`src/rtl/vdma_burst_scheduler.sv`:
```
// vdma_burst_scheduler: shares one AXI burst engine between write and read channels.
// Write and read directions alternate. Channels within each direction are served round-robin.
// A grant is held until the engine reports done or the watchdog expires.
// Ports:
//   clock, rst_n           - clock, asynchronous active-low reset
//   wr_req / rd_req        - per-channel level burst requests
//   wr_done / rd_done      - engine pulses ending the current write / read burst
//   timeout_clr            - clears the sticky timeout_err flag
//   wr_grant / rd_grant    - registered one-hot grants
//   wr_start / rd_start    - pulse in the first cycle of a grant
//   busy                   - a burst is being executed
//   timeout_err            - sticky watchdog flag
module vdma_burst_scheduler #(
    parameter int NUM_WR  = 2,
    parameter int NUM_RD  = 2,
    parameter int TIMEOUT = 1024
) (
    input  logic              clock,
    input  logic              rst_n,
    input  logic [NUM_WR-1:0] wr_req,
    input  logic [NUM_RD-1:0] rd_req,
    input  logic              wr_done,
    input  logic              rd_done,
    input  logic              timeout_clr,
    output logic [NUM_WR-1:0] wr_grant,
    output logic [NUM_RD-1:0] rd_grant,
    output logic              wr_start,
    output logic              rd_start,
    output logic              busy,
    output logic              timeout_err
);
    localparam int WW = NUM_WR > 1 ? $clog2(NUM_WR) : 1;
    localparam int RW = NUM_RD > 1 ? $clog2(NUM_RD) : 1;
    localparam int CW = $clog2(TIMEOUT);

    typedef enum logic [1:0] {IDLE, WR_EXEC, RD_EXEC} state_t;

    state_t        state, state_nx;
    logic          pref_rd;
    logic [WW-1:0] wr_ptr, wr_idx, wr_win;
    logic [RW-1:0] rd_ptr, rd_idx, rd_win;
    logic [CW-1:0] wdog;
    logic          wr_hit, rd_hit, expire, wr_end, rd_end, wr_go, rd_go, to_hit;

    // Scanning a doubled index range from ptr upward gives the wrap-around search
    // without a modulo on a variable.
    always_comb begin
        wr_win = wr_ptr;
        wr_hit = 1'b0;
        for (int i = 0; i < 2 * NUM_WR; i++)
            if (!wr_hit && i >= int'(wr_ptr) && wr_req[i % NUM_WR]) begin
                wr_hit = 1'b1;
                wr_win = WW'(i % NUM_WR);
            end
    end

    always_comb begin
        rd_win = rd_ptr;
        rd_hit = 1'b0;
        for (int i = 0; i < 2 * NUM_RD; i++)
            if (!rd_hit && i >= int'(rd_ptr) && rd_req[i % NUM_RD]) begin
                rd_hit = 1'b1;
                rd_win = RW'(i % NUM_RD);
            end
    end

    assign expire = wdog == CW'(TIMEOUT - 1);
    assign wr_end = state == WR_EXEC && (wr_done || expire);
    assign rd_end = state == RD_EXEC && (rd_done || expire);
    // A done pulse coinciding with expiry is a normal completion.
    assign to_hit = expire && ((state == WR_EXEC && !wr_done) || (state == RD_EXEC && !rd_done));
    assign wr_go  = state == IDLE && state_nx == WR_EXEC;
    assign rd_go  = state == IDLE && state_nx == RD_EXEC;

    always_ff @(posedge clock or negedge rst_n)
        if (!rst_n)
            state <= IDLE;
        else
            state <= state_nx;

    always_comb begin
        state_nx = state;
        case (state)
            IDLE:
                if (wr_hit && (!pref_rd || !rd_hit))
                    state_nx = WR_EXEC;
                else if (rd_hit)
                    state_nx = RD_EXEC;
            WR_EXEC: state_nx = wr_end ? IDLE : WR_EXEC;
            RD_EXEC: state_nx = rd_end ? IDLE : RD_EXEC;
            default: state_nx = IDLE;
        endcase
    end

    always_ff @(posedge clock or negedge rst_n)
        if (!rst_n) begin
            wr_grant    <= '0;
            rd_grant    <= '0;
            wr_start    <= 1'b0;
            rd_start    <= 1'b0;
            busy        <= 1'b0;
            timeout_err <= 1'b0;
            pref_rd     <= 1'b0;
            wr_ptr      <= '0;
            rd_ptr      <= '0;
            wr_idx      <= '0;
            rd_idx      <= '0;
            wdog        <= '0;
        end else begin
            wr_start    <= wr_go;
            rd_start    <= rd_go;
            busy        <= state_nx != IDLE;
            timeout_err <= to_hit | (timeout_err & ~timeout_clr);
            // Every EXEC exit passes through IDLE, so the count restarts at 0 on entry.
            wdog        <= state == IDLE ? '0 : wdog + 1'b1;
            if (wr_go) begin
                wr_grant <= NUM_WR'(1) << wr_win;
                wr_idx   <= wr_win;
            end else if (wr_end) begin
                wr_grant <= '0;
                wr_ptr   <= wr_idx == WW'(NUM_WR - 1) ? '0 : wr_idx + 1'b1;
                pref_rd  <= 1'b1;
            end
            if (rd_go) begin
                rd_grant <= NUM_RD'(1) << rd_win;
                rd_idx   <= rd_win;
            end else if (rd_end) begin
                rd_grant <= '0;
                rd_ptr   <= rd_idx == RW'(NUM_RD - 1) ? '0 : rd_idx + 1'b1;
                pref_rd  <= 1'b0;
            end
        end
endmodule

```
`config.mk`:
```
export PLATFORM = asap7
export DESIGN_NAME = vdma_burst_scheduler
export DESIGN_NICKNAME = d
export VERILOG_FILES = /design/src/rtl/vdma_burst_scheduler.sv
export SDC_FILE = /design/constraint.sdc
export NUM_CORES = 1
export LEC_CHECK = 0
export BUFFER_PORTS_ARGS = -buffer_cell BUFx2_ASAP7_75t_R
export CAP_MARGIN = 40
export CORE_MARGIN = 2.5
export CORE_UTILIZATION = 36
export CORNER = TC
export DETAILED_ROUTE_END_ITERATION = 12
export HOLD_SLACK_MARGIN = 6.0
export PLACE_DENSITY_LB_ADDON = 0.2
export SYNTH_ARGS = -nofsm -noshare
export SYNTH_HDL_FRONTEND = slang
export SYNTH_SLANG_ARGS = --single-unit
```
`constraint.sdc`:
```
# times in ps, capacitances in fF
create_clock -name clock -period 550 [get_ports clock]
set_input_delay 82.5 -clock clock [delete_from_list [all_inputs] [get_ports clock]]
set_output_delay 82.5 -clock clock [all_outputs]
set_load 1 [all_outputs]
```
Yosys cells after proc, flatten, opt, wreduce, memory -nomap -nowiden
Index checks and enable logic that the tools add are counted.

Flip-flop bits (word level): 25. Bits of input ports: 9. Output and inout bits: 8. Logic and storage cells: 98.

Add/subtract/negate cells: 3. Magnitude comparators: 2. Equal/unequal tests: 5. Shift-type cells: 2. Muxes and demuxes: 32. Bitwise operators: 5. Reduce and logical (&&, ||, !) cells: 36.

Operators by type and width (count): 1-bit 2-to-1 mux (23); 1-bit logical AND (16); 2-bit 2-to-1 mux (7); 10-bit by 1-bit adder with 10-bit output (second input constant) (1); 10-bit equality test (second input constant) (1); 1-bit logical NOT (10); 10-bit 2-to-1 mux (1); 2-bit one-hot mux with 3 select lines (1); 2-bit nonzero test (3); 2-bit by 1-bit equality test with 1-bit output (second input constant) (2); 2-bit equality test (second input constant) (2); 1-bit logical OR (4); 2-bit AND reduction (2); 1-bit by 1-bit left shift with 2-bit output (first input constant) (2); 1-bit NOT (3); 1-bit adder (second input constant) (2); 1-bit >= comparator (first input constant) (2); 2-bit logical NOT (1); 1-bit AND (1); 1-bit OR (1).

Logic depth before layout (Yosys ltp)
Depth after elaboration: 22. Mapped depth: 6. Gate-level depth less buffers: 5.

Worst setup path after synthesis
No wires, ideal clock.

Kind: register -> register. Start point: register wdog[0]. End point: register wr_grant[1]. Library setup time: 8.7 ps. Data arrival time: 260.5 ps. Data required time: 541.3 ps. Slack: 280.8 ps. Stages on the path, launching flop included: 7. Path buffers: 2. Period minus slack after synthesis: 269.2 ps. Cell sequence: DFFASRHQNx1 -> OR4x1 -> BUFx6f -> OR4x1 -> BUFx6f -> AO21x2 -> AO32x1.

Longest elaborated chain between the ends: 8. Elaborated cells between the ends (all ways): 12. Those cells by class: 2 x eq/ne; 4 x mux; 6 x reduce/logical.

RTL lines: start: declaration (line 42) `logic [CW-1:0] wdog;`; start signal: assignment (line 115) `wdog <= state == IDLE ? '0 : wdog + 1'b1;`; 10-bit equality test (*) (line 67) `assign expire = wdog == CW'(TIMEOUT - 1);`; 1-bit logical OR (on tied branches) (line 68, 69); 1-bit logical AND (on tied branches) (line 68, 69); 1-bit 2-to-1 mux / 2-bit 2-to-1 mux (equally long branches) (line 89, 90); 2-bit one-hot mux with 3 select lines (line 83) `case (state)`; 2-bit by 1-bit equality test with 1-bit output (line 72) `assign wr_go = state == IDLE && state_nx == WR_EXEC;`; 1-bit logical AND (line 72); 2-bit 2-to-1 mux / 2-bit nonzero test (equally long branches); end signal: assignment (line 117) `wr_grant <= NUM_WR'(1) << wr_win;`; end: declaration (line 25) `output logic [NUM_WR-1:0] wr_grant,`.

Mark *: on every way between the ends. The rest lies on a longest branch, timed or not. A chain may end at the register's enable or synchronous reset.

Worst setup path in the final report
Ends and elaborated chain as after synthesis.

==> results_dict.tcl <==
set metrics [dict create \
    startpoint "wdog[0]" \
    cp_data_arrival_time_ps 350 \
    layout_common_cells "25 x DFFASRHQNx1, 25 x TIEHIx1, 20 x BUFx2, 16 x INVx1, 10 x AND3x1" \
    cts_sinks 25 \
    cp_max_fo 10 \
    overflow 0 \
    syn2layout_area_growth_pct 20.0 \
    path_cells "OR4x1 -> OR4x1 -> AO21x2 -> AO32x1" \
    p_per_area_nw_per_um2 8340 \
    first_pass_iters 2 \
    fmax_ghz 3.31 \
    coreArea_um2 46.7 \
    die-area_um2 144 \
    worstPathRequired_ps 598 \
    combPwrFrac_pct 40.0 \
    io_pins 17 \
    clock_path_buffers 2 \
    layout.area.seq_um2 9.48 \
    fin_tns_setup_ps 0 \
    slowest_delay_ps 83 \
    syn_avg_cell_area_um2 0.155 \
    clock_skew_ps 4.72 \
    clk_latency_ps 49 \
    synth-seq-cells 25 \
    fin_crit_ps 302 \
    post-cts-setup-buffer-count 0 \
    drc 0 \
    timing.final.crit_share_pct 54.9 \
    grt_pass1_vias 1038 \
    yosysSeqAreaShare_pct 53.7 \
    wl_um 303 \
    wl_per_cell_um 1.49 \
    seqPwrFrac_pct 47.0 \
    critical-path-slowest-cell "DFFASRHQNx1" \
    postRouteAntennaNets 0 \
    hold_violations 0 \
    start_util_pct 37.8 \
    h-tree-depth 1 \
    hpwl_um 235 \
    hold_ws_ps 33.1 \
    endpoint_kind "flip-flop" \
    synthCells 114 \
    reg2reg_from "wdog[0]" \
    syn_area_um2 17.6 \
    cts_buffers 3 \
    drv_slew 0 \
    multi_input_area_um2 6.98 \
    row_count 25 \
    synthFlopType "DFFASRHQNx1" \
    path_common_cell "OR4x1" \
    pwr-share-clk_pct 13.0 \
    p_leak_nw 12.1 \
    io_buffers 16 \
    startpoint_type "flip-flop" \
    rsz0062_at_grt "no" \
    grt_pass1_wl_um 508 \
    critPathKind "flip-flop to flip-flop" \
    min_from "timeout_clr" \
    power_mw 0.177 \
    cts_hold_buf 0 \
    relSlewSlack_pct 66.5 \
    cts_resized 0 \
    layout-drive-gt1-share_pct 25.3 \
    ir_worst_vdd_uv 1910 \
    fp.dieH_um 12 \
    die_w_um 12 \
    async_reset_ff_share_pct 100 \
    place_congestion 0.487 \
    grt_max_degree 26 \
    drt-initial-drc-count 23 \
    dp_slack_ps 251 \
    vias_per_cell 5.35 \
    grt_usage_pct 2.65 \
    vias 1091 \
    worst-r2r-cell-count 4 \
    antenna-diode-count 0 \
    setup_viol 0 \
    net-switching-power_mw 0.0659 \
    worstMarginPinSlew_ps 107 \
    ys_warn_count 1 \
    nFillCells 256 \
    path_clk_slew_ps 41 \
    hp-class "input pin to flip-flop" \
    fin_ws_ps 248 \
    cts_tree "done" \
    reg2reg_to "wr_grant[1]" \
    cts_root_buffer "BUFx2" \
    p_int_mw 0.111 \
    switching_share_pct 37.3 \
    endpoint "wr_grant[1]" \
    maxCapViolations 0 \
    status "finished, final reports clean" \
    reg2reg_setup_slack_ps 248 \
    synth.distinct_cells 27 \
    nNetsFinal 164 \
]
[sequential cells by signal, indices dropped and copies added (netlist names)]
name,flops
wr_start,1
rd_start,1
wr_idx,1
wr_ptr,1
wdog,10
busy,1
wr_grant,2
rd_idx,1
timeout_err,1
rd_grant,2
state,2
rd_ptr,1
pref_rd,1
[power by group through the flow]
stage          clock network [mW]  logic, mW  registers [mW]
2_1_floorplan                   0     0.0579          0.0829
3_3_place_gp                    0     0.0713          0.0844
3_5_place_dp                    0     0.0716          0.0847
4_1_cts                    0.0239     0.0719          0.0830
5_1_grt                    0.0253     0.0760          0.0844
6_report                   0.0230     0.0707          0.0829
[synth_stat cells, types with 3 or more instances]
master / n / area share [%]
AND2x2: 6 / 3.0
AND3x1: 10 / 5.0
AO21x1: 4 / 2.0
AO32x1: 3 / 2.0
AOI21x1: 4 / 2.6
DFFASRHQNx1: 25 / 54
INVx1: 16 / 4.0
NAND2x1: 9 / 4.5
NOR2x1: 5 / 2.5
OA21x2: 3 / 1.7
OAI21x1: 3 / 2.0
OR3x1: 4 / 2.0
OR4x1: 3 / 1.7
[metrics by stage]
| stage | area [um^2] | utilization [%] | instances |
|---|---|---|---|
| final | 21.2 | 45.4 | 204 |
| after global placement | 20.9 | 44.8 | 200 |
| after CTS | 21.2 | 45.4 | 204 |
| after detailed placement | 20.9 | 44.8 | 200 |
| after floorplan | 18.7 | - | 138 |
| after global routing | 21.2 | 45.4 | 204 |
[worst max-delay path: cells and delay by family (launching register included)]
family	cells	cell delay [ps]
compound gates	2	78
simple gates	2	139
flops	1	83
[how the worst min path moves through the flow]
stage	slack (ps)	depth (start not counted)	end
after floorplan	54	1	timeout_err
after global placement	57	1	timeout_err
after detailed placement	56	1	timeout_err
after CTS	31	2	timeout_err
after global routing	30	2	timeout_err
final	33	2	timeout_err
[cells by family (layout without fill, tap and decap cells)]
logic type	Yosys count	count (layout)	share of synthesized area, %
and+or+nand+nor	41	41	20.9
DFF	25	25	53.7
AOI/OAI and AO/OA	24	24	16.1
buffers and inverters	20	36	6.45
xor gates and xnor gates	2	2	1.82
adders and majority gates	1	1	0.744
other	1	25	0.248
[routing by layer]
layer  global-route usage [%]  routed length, um  vias up
M6                          0                  0        0
M7                          0                  0        -
M2                       6.28                134      609
M1                          -                  -      435
M5                      0.855                 10        0
M4                       1.38                 24       10
M3                       4.48                133       37
[layout make-up]
class | instances | area share, %
inverters | 16 | 3.31
flip-flops and latches | 25 | 44.8
well taps | 50 | 6.89
tie cells | 25 | 5.17
repair buffers | 16 | 5.51
multi-input cells | 68 | 33.0
clock buffers | 4 | 1.38
Note: power is estimated with default switching activity, not from simulation.
